`src/rtl/frog_move_ctrl.sv`:
```
// -----------------------------------------------------------------------------
// frog_move_ctrl
// Per-frame position controller for the frog sprite. Keypad directions become
// timed hops of HOP_FRAMES moves of STEP pixels. The frog is clamped to the
// screen, frozen for DEAD_FRAMES frames after a hit and then respawned. A hop
// that ends on GOAL_Y scores and respawns. Position only changes on
// startOfFrame, so the drawn sprite never tears mid-frame.
//
// Optional feature: define FROG_LOG_RIDE_EN to add log riding. The log moves
// the idle frog by log_dx per frame, and the frog dies if the log carries it
// off screen.
//
// Ports:
//   CLK, RESETn                 clock, asynchronous active-low reset
//   startOfFrame                one-cycle pulse per VGA frame
//   key_up/down/left/right      direction request levels
//   hit                         one-cycle collision pulse
//   on_log, log_dx              (FROG_LOG_RIDE_EN only) log ride request, signed dx
//   topLeftX, topLeftY          frog position (11 bit) to the object layer
//   hop_busy, frog_dead         state flags (HOP, DEAD)
//   goal_pulse, death_pulse     one-cycle event pulses
// -----------------------------------------------------------------------------
module frog_move_ctrl #(
   parameter int START_X     = 307,
   parameter int START_Y     = 448,
   parameter int MAX_X       = 614,
   parameter int MAX_Y       = 454,
   parameter int GOAL_Y      = 0,
   parameter int STEP        = 4,
   parameter int HOP_FRAMES  = 8,
   parameter int DEAD_FRAMES = 60
) (
   input  logic              CLK,
   input  logic              RESETn,
   input  logic              startOfFrame,
   input  logic              key_up,
   input  logic              key_down,
   input  logic              key_left,
   input  logic              key_right,
   input  logic              hit,
`ifdef FROG_LOG_RIDE_EN
   input  logic              on_log,
   input  logic signed [3:0] log_dx,
`endif
   output logic [10:0]       topLeftX,
   output logic [10:0]       topLeftY,
   output logic              hop_busy,
   output logic              frog_dead,
   output logic              goal_pulse,
   output logic              death_pulse
);

   typedef enum logic [1:0] {IDLE, HOP, DEAD} state_t;
   typedef enum logic [1:0] {DIR_UP, DIR_DOWN, DIR_LEFT, DIR_RIGHT} dir_t;

   localparam logic [10:0]        START_X_C   = 11'(START_X);
   localparam logic [10:0]        START_Y_C   = 11'(START_Y);
   localparam logic [10:0]        MAX_X_C     = 11'(MAX_X);
   localparam logic [10:0]        MAX_Y_C     = 11'(MAX_Y);
   localparam logic [10:0]        GOAL_Y_C    = 11'(GOAL_Y);
   localparam logic signed [11:0] STEP_C      = 12'(STEP);
   localparam logic [7:0]         HOP_LAST    = 8'(HOP_FRAMES - 1);
   localparam logic [7:0]         DEAD_LAST   = 8'(DEAD_FRAMES - 1);

   state_t      state_reg, state_next;
   dir_t        dir_reg, dir_next;
   logic [7:0]  cnt_reg, cnt_next;
   logic [10:0] x_reg, x_next;
   logic [10:0] y_reg, y_next;
   logic        goal_reg, goal_next;
   logic        death_reg, death_next;

   // Key decode: the highest-priority pressed key alone decides; if its move
   // is illegal no lower-priority key is tried.
   dir_t key_dir;
   logic key_any;
   logic key_legal;

   always_comb begin
      key_any   = key_up | key_down | key_left | key_right;
      key_dir   = DIR_RIGHT;
      key_legal = (x_reg < MAX_X_C);
      if (key_up) begin
         key_dir   = DIR_UP;
         key_legal = (y_reg != 11'd0);
      end else if (key_down) begin
         key_dir   = DIR_DOWN;
         key_legal = (y_reg < MAX_Y_C);
      end else if (key_left) begin
         key_dir   = DIR_LEFT;
         key_legal = (x_reg != 11'd0);
      end
   end

   // One hop step on the latched axis, done in 12-bit signed and saturated.
   logic              vertical;
   logic signed [11:0] coord_s, moved_s, limit_s;
   logic [10:0]        moved_c;

   always_comb begin
      vertical = (dir_reg == DIR_UP) || (dir_reg == DIR_DOWN);
      coord_s  = vertical ? $signed({1'b0, y_reg}) : $signed({1'b0, x_reg});
      limit_s  = vertical ? $signed({1'b0, MAX_Y_C}) : $signed({1'b0, MAX_X_C});
      if ((dir_reg == DIR_UP) || (dir_reg == DIR_LEFT))
         moved_s = coord_s - STEP_C;
      else
         moved_s = coord_s + STEP_C;
      if (moved_s < 12'sd0)
         moved_c = 11'd0;
      else if (moved_s > limit_s)
         moved_c = limit_s[10:0];
      else
         moved_c = moved_s[10:0];
   end

`ifdef FROG_LOG_RIDE_EN
   logic signed [11:0] log_sum;
   always_comb log_sum = $signed({1'b0, x_reg}) + $signed({{8{log_dx[3]}}, log_dx});
`endif

   always_comb begin
      state_next = state_reg;
      dir_next   = dir_reg;
      cnt_next   = cnt_reg;
      x_next     = x_reg;
      y_next     = y_reg;
      goal_next  = 1'b0;
      death_next = 1'b0;

      case (state_reg)
         IDLE, HOP: begin
            if (hit) begin
               // Hit beats a simultaneous startOfFrame: position freezes.
               state_next = DEAD;
               death_next = 1'b1;
               cnt_next   = 8'd0;
            end else if (startOfFrame && (state_reg == IDLE)) begin
               if (key_any && key_legal) begin
                  state_next = HOP;
                  dir_next   = key_dir;
                  cnt_next   = 8'd0;
               end
`ifdef FROG_LOG_RIDE_EN
               else if (on_log) begin
                  if (log_sum < 12'sd0) begin
                     x_next     = 11'd0;
                     state_next = DEAD;
                     death_next = 1'b1;
                     cnt_next   = 8'd0;
                  end else if (log_sum > $signed({1'b0, MAX_X_C})) begin
                     x_next     = MAX_X_C;
                     state_next = DEAD;
                     death_next = 1'b1;
                     cnt_next   = 8'd0;
                  end else begin
                     x_next = log_sum[10:0];
                  end
               end
`endif
            end else if (startOfFrame) begin
               if (vertical) y_next = moved_c;
               else          x_next = moved_c;
               cnt_next = cnt_reg + 8'd1;
               if (cnt_reg == HOP_LAST) begin
                  state_next = IDLE;
                  cnt_next   = 8'd0;
                  if ((vertical ? moved_c : y_reg) == GOAL_Y_C) begin
                     goal_next = 1'b1;
                     x_next    = START_X_C;
                     y_next    = START_Y_C;
                  end
               end
            end
         end
         DEAD: begin
            if (startOfFrame) begin
               if (cnt_reg == DEAD_LAST) begin
                  state_next = IDLE;
                  cnt_next   = 8'd0;
                  x_next     = START_X_C;
                  y_next     = START_Y_C;
               end else begin
                  cnt_next = cnt_reg + 8'd1;
               end
            end
         end
         default: state_next = IDLE;
      endcase
   end

   always_ff @(posedge CLK or negedge RESETn) begin
      if (!RESETn) begin
         state_reg <= IDLE;
         dir_reg   <= DIR_UP;
         cnt_reg   <= 8'd0;
         x_reg     <= START_X_C;
         y_reg     <= START_Y_C;
         goal_reg  <= 1'b0;
         death_reg <= 1'b0;
      end else begin
         state_reg <= state_next;
         dir_reg   <= dir_next;
         cnt_reg   <= cnt_next;
         x_reg     <= x_next;
         y_reg     <= y_next;
         goal_reg  <= goal_next;
         death_reg <= death_next;
      end
   end

   assign topLeftX    = x_reg;
   assign topLeftY    = y_reg;
   assign hop_busy    = (state_reg == HOP);
   assign frog_dead   = (state_reg == DEAD);
   assign goal_pulse  = goal_reg;
   assign death_pulse = death_reg;

endmodule

```
`config.mk`:
```
export PLATFORM = ihp-sg13g2
export DESIGN_NAME = frog_move_ctrl
export DESIGN_NICKNAME = d
export VERILOG_FILES = /design/src/rtl/frog_move_ctrl.sv
export SDC_FILE = /design/constraint.sdc
export NUM_CORES = 1
export LEC_CHECK = 0
export BUFFER_PORTS_ARGS = -buffer_cell sg13g2_buf_4
export CORE_ASPECT_RATIO = 1.25
export CORE_UTILIZATION = 33
export DETAILED_ROUTE_END_ITERATION = 7
export GPL_ROUTABILITY_DRIVEN = 0
export PLACE_DENSITY = 0.5
export SLEW_MARGIN = 0
export SYNTH_ARGS = -nofsm -noshare
export SYNTH_HDL_FRONTEND = slang
export SYNTH_SLANG_ARGS = --single-unit
```
`constraint.sdc`:
```
create_clock -name CLK -period 5.75 [get_ports CLK]
set_clock_uncertainty 0.05 [all_clocks]
set_input_delay 0.8625 -clock CLK [delete_from_list [all_inputs] [get_ports CLK]]
set_output_delay 0.8625 -clock CLK [all_outputs]
set_load 0.02 [all_outputs]
```
==> results of run 1 <==
critical path: stages, from the launching register on:
cell and delay [ns]:
sg13g2_dfrbpq_1 0.22, sg13g2_buf_1 0.17, sg13g2_buf_1 0.19, sg13g2_buf_1 0.20, sg13g2_nor2b_1 0.16, sg13g2_a22oi_1 0.10
sg13g2_nor4_2 0.10, sg13g2_mux2_2 0.15, sg13g2_xnor2_1 0.23, sg13g2_nand4_1 0.17, sg13g2_o21ai_1 0.11, sg13g2_nand3_1 0.22
sg13g2_o21ai_1 0.34, sg13g2_a221oi_1 0.13
cells by family after synthesis:
| logic type | count (synthesis) | share of synthesized area |
|---|---|---|
| AOI/OAI and AO/OA | 128 | 0.2170 |
| and+or+nand+nor | 204 | 0.3030 |
| muxes | 15 | 0.04567 |
| xor gates and xnor gates | 13 | 0.03145 |
| DFF | 36 | 0.2939 |
| buffers and inverters | 64 | 0.1089 |
stage by stage:
step                      hold WS [ns]  setup slack, ns
after floorplan                 0.2183            3.803
after detailed placement        0.2505            3.150
after CTS                       0.2564            3.127
after global routing            0.2725            2.808
after global placement          0.2470            3.163
final                           0.2549            3.063
final timing paths:
check | slack, ns | end | cells after the start | from
setup / recovery | 3.06 | topLeftX[5]$_DFFE_PN1P_ | 13 | dir_reg[1]$_DFFE_PN0P_
hold / removal | 0.25 | death_pulse$_DFF_PN0_ | 1 | state_reg[1]$_DFFE_PN0P_
setup reg to reg | 3.06 | topLeftX[5]$_DFFE_PN1P_ | 13 | dir_reg[1]$_DFFE_PN0P_
hold reg to reg | 0.25 | death_pulse$_DFF_PN0_ | 1 | state_reg[1]$_DFFE_PN0P_
max in group asynchronous | 4.03 | topLeftX[5]$_DFFE_PN1P_ | 4 | RESETn
min in group asynchronous | 0.82 | cnt_reg[0]$_DFFE_PN0P_ | 1 | RESETn
area by class of cell:
cell class	count	area (sq um)
clock buffers	9	212.3
clock inverters	4	21.77
fillers	1197	11290
inverters	27	150.6
multi-input cells	360	3583
flip-flops and latches	36	1764
repair buffers	59	667.7
metal layers:
| layer | part of all wire | routed length (um) | vias to the layer above | GRT usage |
|---|---|---|---|---|
| Metal1 | - | - | 1685 | - |
| Metal2 | 0.55 | 8196 | 1600 | 0.1946 |
| Metal3 | 0.40 | 6020 | 119 | 0.1020 |
| Metal4 | 0.052 | 778 | 3 | 0.001110 |
| Metal5 | 0.0011 | 16 | - | 0 |
power by group:
part / switching, mW / internal, mW / total (mW)
combinational: 0.346 / 0.225 / 0.570
clock: 0.0726 / 0.117 / 0.190
sequential: 0.0457 / 0.392 / 0.438
total: 0.464 / 0.733 / 1.20
cells in the mapped netlist, types with 3 or more instances:
| master | count | area [sq um] |
|---|---|---|
| sg13g2_o21ai_1 | 51 | 462.7 |
| sg13g2_nand2_1 | 43 | 312.1 |
| sg13g2_a21oi_1 | 38 | 344.7 |
| sg13g2_nor2_1 | 38 | 275.8 |
| sg13g2_dfrbpq_1 | 36 | 1764 |
| sg13g2_inv_1 | 25 | 136.1 |
| sg13g2_and2_1 | 20 | 181.4 |
| sg13g2_buf_1 | 17 | 123.4 |
| sg13g2_nand3_1 | 17 | 154.2 |
| sg13g2_or2_1 | 16 | 145.2 |
| sg13g2_a22oi_1 | 15 | 162.7 |
| sg13g2_mux2_1 | 14 | 254.0 |
| sg13g2_nand2b_1 | 13 | 117.9 |
| sg13g2_nor2b_1 | 13 | 117.9 |
| sg13g2_a221oi_1 | 12 | 174.2 |
| sg13g2_nor3_1 | 10 | 90.72 |
| sg13g2_a21o_1 | 9 | 114.3 |
| sg13g2_xnor2_1 | 9 | 130.6 |
| sg13g2_buf_4 | 7 | 101.6 |
| sg13g2_nand4_1 | 7 | 76.20 |
| sg13g2_buf_8 | 6 | 141.5 |
| sg13g2_buf_2 | 5 | 45.36 |
| sg13g2_and3_1 | 4 | 50.80 |
| sg13g2_nor4_1 | 4 | 43.55 |
| sg13g2_xor2_1 | 4 | 58.06 |
| sg13g2_a21oi_2 | 3 | 43.55 |
| sg13g2_nor2_2 | 3 | 32.66 |
| sg13g2_nor2b_2 | 3 | 38.10 |
==> impl_metrics.json, run 1 <==
{
  "timing.max_cap.violations": 0,
  "post_synth_instance_area_sq_um": 6000,
  "clk_pin_slew_ns": 0.03,
  "core_area_sq_um": 17690,
  "die_area_sq_um": 28910,
  "postSynthRegisterBits": 36,
  "setup.worst_path.class": "reg -> reg",
  "cts-root-buf": "sg13g2_buf_8",
  "cellPowerDensity_nw_per_um2": 187.2,
  "cellLeakagePower_nw": 728.3,
  "result_of_the_run": "complete, no violations",
  "arrival_ns": 2.66,
  "detail_route.wl_per_cell_um": 30.33,
  "cts_resized": 0,
  "timing_hold_violations_final": 0,
  "drt_iter0_drc": 228,
  "diodes": 0,
  "ys_types": 40,
  "setup.worst_path.end_class": "flip-flop",
  "detailed_place_hpwl_um": 12170,
  "post_route_cells_drive_above_1_share": 0.1212,
  "synth_seq_area_share": 0.2939,
  "syn_to_final_growth_pct": 6.653,
  "fin_crit_sh": 0.4673,
  "mostFrequentLayoutCell": "sg13g2_o21ai_1",
  "maximum_number_of_pins_on_one_net_before_global_route_repair": 9,
  "cts_max_level": 3,
  "routed-via-count": 3407,
  "route.detailed.vias_per_inst": 6.883,
  "final_util": 0.3617,
  "cts_buffers": 9,
  "post_synthesis_area_per_instance_sq_um": 13.04,
  "insertion_delay_ns": 0.17,
  "setup.worst_path.start_class": "flip-flop",
  "vdd_ir_drop_max_uv": 4251,
  "period_needed_ns": 2.687,
  "ios": 34,
  "drt_first_pass_iters": 4,
  "grt_setup_unrepaired": "no",
  "drt_drc_violations_left": 0,
  "worst-slew-pin-transition_ns": 0.3936,
  "nWellTaps": 0,
  "drt_wl_total_um": 15010,
  "antenna_found_initial": 0,
  "cts.sinks": 36,
  "die_h_um": 185.8,
  "synthesis.instances": 460,
  "core.rowCount": 39,
  "most_frequent_cells_in_the_layout": "sg13g2_o21ai_1 (51), sg13g2_nand2_1 (43), sg13g2_nor2_1 (38), sg13g2_a21oi_1 (38), sg13g2_dfrbpq_1 (36)",
  "final-instance-count-excl-fill": 495,
  "drv_slew": 0,
  "finish.net_count": 501,
  "grt_overflow_total": 0,
  "fp.dieW_um": 155.6,
  "tritoncts": "done",
  "placedCellCount": 482,
  "initial_utilization": 0.3392,
  "max_slew_margin": 0.8430,
  "synth_flop_cell": "sg13g2_dfrbpq_1",
  "post_dp_cell_area_sq_um": 6165,
  "max_fanout_violation_count": 0,
  "layout.cell_area.non_filler_sq_um": 6399,
  "cts_setup_buffers": 0,
  "portBuffers": 33,
  "buffer_depth_of_the_longest_clock_path": 2,
  "grt_pass1_vias": 3252,
  "maxClockFrequency_mhz": 372.2,
  "setup-tns-final_ns": 0,
  "ctsHoldBuffers": 0,
  "required_ns": 5.73,
  "critical_path_peak_fanout": 8,
  "final_setup_viols": 0,
  "synth_fp_nets": 468,
  "total_power_mw": 1.198,
  "yosysWarningCount": 1,
  "grt_pass1_wl_um": 22820,
  "path_category_of_the_worst_min_delay_check": "reg -> reg",
  "final_antenna_net_count": 0,
  "grt.total_usage": 0.07166
}
Power figures use the tool's default switching activity.
==> run 2: changes to the inputs <==
--- a/config.mk
+++ b/config.mk
@@ -10,7 +10,7 @@
 export CORE_UTILIZATION = 33
 export DETAILED_ROUTE_END_ITERATION = 7
 export GPL_ROUTABILITY_DRIVEN = 0
-export PLACE_DENSITY = 0.5
+export PLACE_DENSITY = 0.52
 export SLEW_MARGIN = 0
 export SYNTH_ARGS = -nofsm -noshare
 export SYNTH_HDL_FRONTEND = slang
==> constraint.sdc (replaced) <==
create_clock -name CLK -period 2.19 [get_ports CLK]
set_clock_uncertainty 0.05 [all_clocks]
set_input_delay 0.3285 -clock CLK [delete_from_list [all_inputs] [get_ports CLK]]
set_output_delay 0.3285 -clock CLK [all_outputs]
set_load 0.02 [all_outputs]
==> impl_metrics.json, run 2 (synthesis results as in run 1) <==
{
  "clk_pin_slew_ns": 0.03,
  "post_route_cells_drive_above_1_share": 0.1727,
  "critical_path_peak_fanout": 8,
  "fillers": 1176,
  "sequence_of_cells_on_the_critical_path": "nor2b_2, a21oi_2, a22oi_1, buf_4, mux2_2, xnor2_1, buf_1, a221oi_1, nand3_1, buf_4, a221oi_1, o21ai_1",
  "die_area_sq_um": 28910,
  "cts_buffers": 9,
  "max_fanout_violation_count": 0,
  "path_category_of_the_worst_min_delay_check": "reg -> reg",
  "final_util": 0.3934,
  "ios": 34,
  "nWellTaps": 0,
  "power_report.internal_total_mw": 2.142,
  "worst_hold_slack_ns": 0.2541,
  "diodes": 0,
  "finish.net_count": 556,
  "setup.worst_path.end_class": "flip-flop",
  "required_ns": 2.19,
  "result_of_the_run": "complete, no violations",
  "period_needed_ns": 2.090,
  "initial_utilization": 0.3392,
  "syn_to_final_growth_pct": 16.00,
  "max_slew_margin": 0.8780,
  "route.detailed.vias_per_inst": 6.562,
  "drt_drc_violations_left": 0,
  "cts_max_level": 3,
  "antenna_found_initial": 0,
  "cts-root-buf": "sg13g2_buf_8",
  "vdd_ir_drop_max_uv": 4399,
  "timing.max_cap.violations": 0,
  "fp.dieW_um": 155.6,
  "final_setup_viols": 0,
  "routed-via-count": 3609,
  "max_stage_delay_ns": 0.24,
  "cellPowerDensity_nw_per_um2": 495.1,
  "power_frac_comb": 0.524,
  "metal4_wirelength_um": 1146,
  "drv_slew": 0,
  "drt_wl_total_um": 15700,
  "drt_first_pass_iters": 5,
  "mostFrequentLayoutCell": "sg13g2_buf_1",
  "tritoncts": "done",
  "metal3WireLength_um": 6169,
  "slowest_stage": "sg13g2_dfrbpq_2",
  "grt_overflow_total": 0,
  "most_frequent_cells_in_the_layout": "sg13g2_buf_1 (61), sg13g2_o21ai_1 (51), sg13g2_nand2_1 (43)",
  "insertion_delay_ns": 0.18,
  "arrival_ns": 2.09,
  "worst-slew-pin-transition_ns": 0.3060,
  "power.share.clock": 0.145,
  "setup.worst_path.class": "reg -> reg",
  "grt_pass1_wl_um": 23820,
  "maximum_number_of_pins_on_one_net_before_global_route_repair": 9,
  "cts.sinks": 36,
  "cp_top_delay_family": "compound AO/OA/AOI/OAI gates",
  "timing_hold_violations_final": 0,
  "grt.total_usage": 0.07467,
  "cellLeakagePower_nw": 699.7,
  "grt_pass1_vias": 3506,
  "netSwitchingFraction": 0.3782,
  "setup.worst_path.start_class": "flip-flop",
  "core_area_sq_um": 17690,
  "total_switching_power_mw": 1.303,
  "core.rowCount": 39,
  "portBuffers": 33,
  "drt_iter0_drc": 324,
  "metal2_length_um": 8360,
  "die_h_um": 185.8,
  "fin_crit_sh": 0.9541,
  "seq_power_share": 0.330,
  "detail_route.wl_per_cell_um": 28.55,
  "maxClockFrequency_mhz": 478.6,
  "detailed_place_hpwl_um": 12610,
  "final_antenna_net_count": 0,
  "buffer_depth_of_the_longest_clock_path": 2,
  "critPathBufInv": 3
}
-- run 2: layout make-up --
cell class | count | area, sq um | area share
clock buffer | 9 | 212.3 | 0.03050
clock inverter | 4 | 21.77 | 0.003128
inverter | 27 | 154.2 | 0.02216
multi-input combinational | 360 | 3632 | 0.5219
sequential | 36 | 1767 | 0.2539
timing repair buffer | 114 | 1172 | 0.1684
-- run 2: layer usage --
layer	GRT usage	part of all wire	vias to the layer above
Metal5	0	0.0017	-
Metal2	0.2031	0.53	1653
Metal4	0.001586	0.073	4
Metal3	0.1056	0.39	162
Metal1	-	-	1790
-- run 2: worst reg2reg max path, stage by stage (launching register included) --
cell             delay [ns]
sg13g2_dfrbpq_2        0.24
sg13g2_nor2b_2         0.14
sg13g2_a21oi_2         0.05
sg13g2_a22oi_1         0.15
sg13g2_buf_4           0.17
sg13g2_mux2_2          0.22
sg13g2_xnor2_1         0.16
sg13g2_buf_1           0.11
sg13g2_a221oi_1        0.16
sg13g2_nand3_1         0.17
sg13g2_buf_4           0.14
sg13g2_a221oi_1        0.15
sg13g2_o21ai_1         0.07
-- run 2: path summary, 6_finish.rpt --
| check | start | end | slack (ns) | depth (start not counted) |
|---|---|---|---|---|
| worst min register to register | state_reg[1]$_DFFE_PN0P_ | death_pulse$_DFF_PN0_ | 0.25 | 1 |
| worst max-delay path | dir_reg[0]$_DFFE_PN0P_ | topLeftX[7]$_DFFE_PN0P_ | 0.10 | 12 |
| max in group asynchronous | RESETn | topLeftY[0]$_DFFE_PN0P_ | 1.46 | 2 |
| min in group asynchronous | RESETn | topLeftX[0]$_DFFE_PN1P_ | 0.33 | 1 |
| worst max register to register | dir_reg[0]$_DFFE_PN0P_ | topLeftX[7]$_DFFE_PN0P_ | 0.10 | 12 |
| worst min-delay path | state_reg[1]$_DFFE_PN0P_ | death_pulse$_DFF_PN0_ | 0.25 | 1 |
-- run 2: through the flow --
stage | worst slack [ns] | power [mW] | cells | TNS (ns) | instance area, sq um
6_report | 0.1004 | 3.446 | 550 | 0 | 6960
5_1_grt | -0.02284 | 3.667 | 550 | -0.06956 | 6960
4_1_cts | 0.02055 | 3.281 | 531 | 0 | 6726
3_5_place_dp | -0.05865 | 2.750 | 517 | -0.1464 | 6468
3_3_place_gp | -0.1131 | 2.758 | 517 | -0.3679 | 6468
2_1_floorplan | 0.2430 | 2.326 | 460 | 0 | 6000
-- run 2: what timing repair did --
item                       4_1_cts  5_1_grt
setup endpoints to repair        9       21
setup buffers                    1       19
hold endpoints to repair         0        0
gates resized for setup          3       25
cloned                           0        0
hold buffers                     0        0
pin swaps                        1       20
-- run 2: power by group through the flow --
stage | sequential [mW] | combinational [mW] | clock, mW
2_1_floorplan | 1.11 | 1.22 | 0
3_3_place_gp | 1.14 | 1.62 | 0
3_5_place_dp | 1.14 | 1.61 | 0
4_1_cts | 1.13 | 1.64 | 0.512
5_1_grt | 1.15 | 1.97 | 0.541
6_report | 1.14 | 1.81 | 0.501
==> run 3: changes to the inputs <==
--- a/config.mk
+++ b/config.mk
@@ -5,12 +5,13 @@
 export SDC_FILE = /design/constraint.sdc
 export NUM_CORES = 1
 export LEC_CHECK = 0
+export ABC_AREA = 1
 export BUFFER_PORTS_ARGS = -buffer_cell sg13g2_buf_4
 export CORE_ASPECT_RATIO = 1.25
 export CORE_UTILIZATION = 33
 export DETAILED_ROUTE_END_ITERATION = 7
 export GPL_ROUTABILITY_DRIVEN = 0
-export PLACE_DENSITY = 0.52
+export PLACE_DENSITY = 0.53
 export SLEW_MARGIN = 0
 export SYNTH_ARGS = -nofsm -noshare
 export SYNTH_HDL_FRONTEND = slang
==> impl_metrics.json, run 3 <==
{
  "result_of_the_run": "finished, violations left",
  "violations_in_the_final_reports": "setup timing",
  "cts_buffers": 9,
  "insertion_delay_ns": 0.23,
  "cts-root-buf": "sg13g2_buf_4",
  "tritoncts": "done",
  "post-synth-top-area-fraction": 0.3616,
  "timing_hold_violations_final": 0,
  "detailed_place_hpwl_um": 10510,
  "ios": 34,
  "most_frequent_cells_in_the_layout": "sg13g2_buf_1 (132), sg13g2_nand2_1 (74), sg13g2_inv_1 (53)",
  "required_ns": 2.25,
  "postSynthRegisterBits": 36,
  "fp.dieW_um": 143.7,
  "drt_wl_total_um": 13280,
  "cts.sinks": 36,
  "max_fanout_violation_count": 0,
  "nWellTaps": 0,
  "setup.worst_path.class": "reg -> reg",
  "finish.net_count": 601,
  "die_area_sq_um": 24570,
  "post_route_cells_drive_above_1_share": 0.1866,
  "drt_drc_violations_left": 0,
  "setup.worst_path.end_class": "flip-flop",
  "yosys-top-cells-area": "sg13g2_dfrbpq_1 (36%), sg13g2_nand2_1 (14%), sg13g2_nor2_1 (7.0%)",
  "final_antenna_net_count": 0,
  "grt_setup_unrepaired": "yes",
  "critical_path_peak_fanout": 6,
  "ys_top_cells_by_count": "sg13g2_nand2_1 (93), sg13g2_inv_1 (53), sg13g2_nor2_1 (47)",
  "final_util": 0.4750,
  "synth_most_common_cell": "sg13g2_nand2_1",
  "max_slew_margin": 0.8919,
  "antenna_found_initial": 0,
  "buffer_depth_of_the_longest_clock_path": 2,
  "setup_ws_ns": -0.2469,
  "syn_to_final_growth_pct": 39.17,
  "drv_slew": 0,
  "timing.max_cap.violations": 0,
  "synth_flop_cell": "sg13g2_dfrbpq_1",
  "drt_first_pass_iters": 5,
  "post_synthesis_area_per_instance_sq_um": 11.87,
  "yosysWarningCount": 1,
  "initial_utilization": 0.3413,
  "dp_worst_setup_slack_ns": -0.4156,
  "setup.worst_path.start_class": "flip-flop",
  "drt_iter0_drc": 189,
  "synth_fp_nets": 419,
  "grt_overflow_total": 0,
  "ys_types": 26,
  "path_category_of_the_worst_min_delay_check": "in -> reg",
  "synthesis.instances": 411,
  "routed-via-count": 3368,
  "period_needed_ns": 2.437,
  "ctsHoldBuffers": 0,
  "grt_pass1_vias": 3150,
  "route.detailed.vias_per_inst": 5.661,
  "detail_route.wl_per_cell_um": 22.32,
  "fillers": 961,
  "die_h_um": 170.9,
  "arrival_ns": 2.50,
  "core.rowCount": 35,
  "cts_max_level": 3,
  "fin_crit_sh": 1.113,
  "post_synth_instance_area_sq_um": 4877,
  "synth_seq_area_share": 0.3616,
  "worst_hold_slack_ns": 0.2258,
  "maximum_number_of_pins_on_one_net_before_global_route_repair": 9,
  "portBuffers": 33,
  "grt_pass1_wl_um": 20510,
  "layout.cell_area.non_filler_sq_um": 6788,
  "clk_pin_slew_ns": 0.04,
  "yosys.area.top_type": "sg13g2_dfrbpq_1",
  "worst-slew-pin-transition_ns": 0.2710,
  "maxClockFrequency_mhz": 410.4,
  "core_area_sq_um": 14290,
  "final_setup_viols": 17,
  "mostFrequentLayoutCell": "sg13g2_buf_1",
  "post_dp_cell_area_sq_um": 6124,
  "diodes": 0,
  "grt.total_usage": 0.07505
}
[run 3: cell count changes after synthesis, moves of 13 or more]
| cell | before | now |
|---|---|---|
| sg13g2_nand2_1 | 43 | 93 |
| sg13g2_inv_1 | 25 | 53 |
| sg13g2_o21ai_1 | 51 | 29 |
| sg13g2_and2_1 | 20 | 0 |
| sg13g2_or2_1 | 16 | 0 |
| sg13g2_nand3_1 | 17 | 32 |
| sg13g2_mux2_1 | 14 | 0 |
| sg13g2_a22oi_1 | 15 | 2 |
[run 3: through the flow]
| stage | TNS [ns] | instances |
|---|---|---|
| 6_report | -3.483 | 595 |
| 5_1_grt | -7.131 | 595 |
| 4_1_cts | -1.935 | 584 |
| 3_5_place_dp | -5.740 | 544 |
| 3_3_place_gp | -4.556 | 544 |
| 2_1_floorplan | 0 | 411 |
[run 3: worst paths after layout]
| path | startpoint | endpoint | slack [ns] | cells past startpoint |
|---|---|---|---|---|
| max | dir_reg[1]$_DFFE_PN0P_ | topLeftX[0]$_DFFE_PN1P_ | -0.25 | 24 |
| min | hit | death_pulse$_DFF_PN0_ | 0.23 | 3 |
| max reg2reg | dir_reg[1]$_DFFE_PN0P_ | topLeftX[0]$_DFFE_PN1P_ | -0.25 | 24 |
| min reg2reg | topLeftX[0]$_DFFE_PN1P_ | topLeftX[0]$_DFFE_PN1P_ | 0.26 | 2 |
| max in group asynchronous | RESETn | topLeftX[9]$_DFFE_PN0P_ | 1.28 | 3 |
| min in group asynchronous | RESETn | cnt_reg[5]$_DFFE_PN0P_ | 0.24 | 1 |
[run 3: per-layer routing]
metal / up-vias / routed length [um] / share of wire / global-route usage
Metal4: 4 / 758 / 0.057 / 0.009630
Metal3: 111 / 4853 / 0.37 / 0.1004
Metal2: 1506 / 7642 / 0.58 / 0.2017
Metal1: 1747 / - / - / -
Metal5: - / 27 / 0.0020 / 0
[run 3: cell type report]
| type | count | area (sq um) | area share |
|---|---|---|---|
| Multi-Input combinational cell | 310 | 2861 | 0.4215 |
| Sequential cell | 36 | 1765 | 0.2601 |
| Timing Repair Buffer | 183 | 1709 | 0.2518 |
| Inverter | 53 | 299.4 | 0.04411 |
| Clock buffer | 9 | 130.6 | 0.01925 |
| Clock inverter | 4 | 21.77 | 0.003208 |
[run 3: what timing repair did]
| action | in CTS | in global routing |
|---|---|---|
| gates resized for setup | 19 | 32 |
| setup buffers | 27 | 12 |
| pin swaps | 12 | 22 |
| endpoints found under the setup margin | 17 | 22 |
[run 3: logic make-up (layout without fill, tap and decap cells)]
group | after synthesis | count (layout) | synth area share
XOR/XNOR | 9 | 9 | 0.02679
AND/OR/NAND/NOR | 235 | 235 | 0.4010
AO/OA/AOI/OAI | 66 | 66 | 0.1280
flip-flops | 36 | 36 | 0.3616
buffers and inverters | 65 | 249 | 0.08259
[run 3: critical path, stage by stage, from the launching register on]
cell and delay [ns]:
sg13g2_dfrbpq_2 0.24, sg13g2_buf_8 0.09, sg13g2_inv_4 0.02, sg13g2_nand2_2 0.03, sg13g2_nand3_1 0.15, sg13g2_a21oi_2 0.13
sg13g2_nand2_2 0.08, sg13g2_nand4_1 0.07, sg13g2_nand2_1 0.07, sg13g2_nand3_1 0.07, sg13g2_nand2_2 0.07, sg13g2_buf_1 0.08
sg13g2_xnor2_1 0.12, sg13g2_nand2_2 0.06, sg13g2_nand3_1 0.09, sg13g2_buf_4 0.10, sg13g2_nand2_2 0.06, sg13g2_nand3_1 0.15
sg13g2_nand2_2 0.08, sg13g2_nand2_2 0.06, sg13g2_nor2_2 0.05, sg13g2_nand3_1 0.10, sg13g2_buf_4 0.11, sg13g2_nand2_2 0.10
sg13g2_a21oi_2 0.08
Power of run 3 is not shown: default switching activity piles up to over one toggle a cycle in this logic, so the estimate is an artifact.
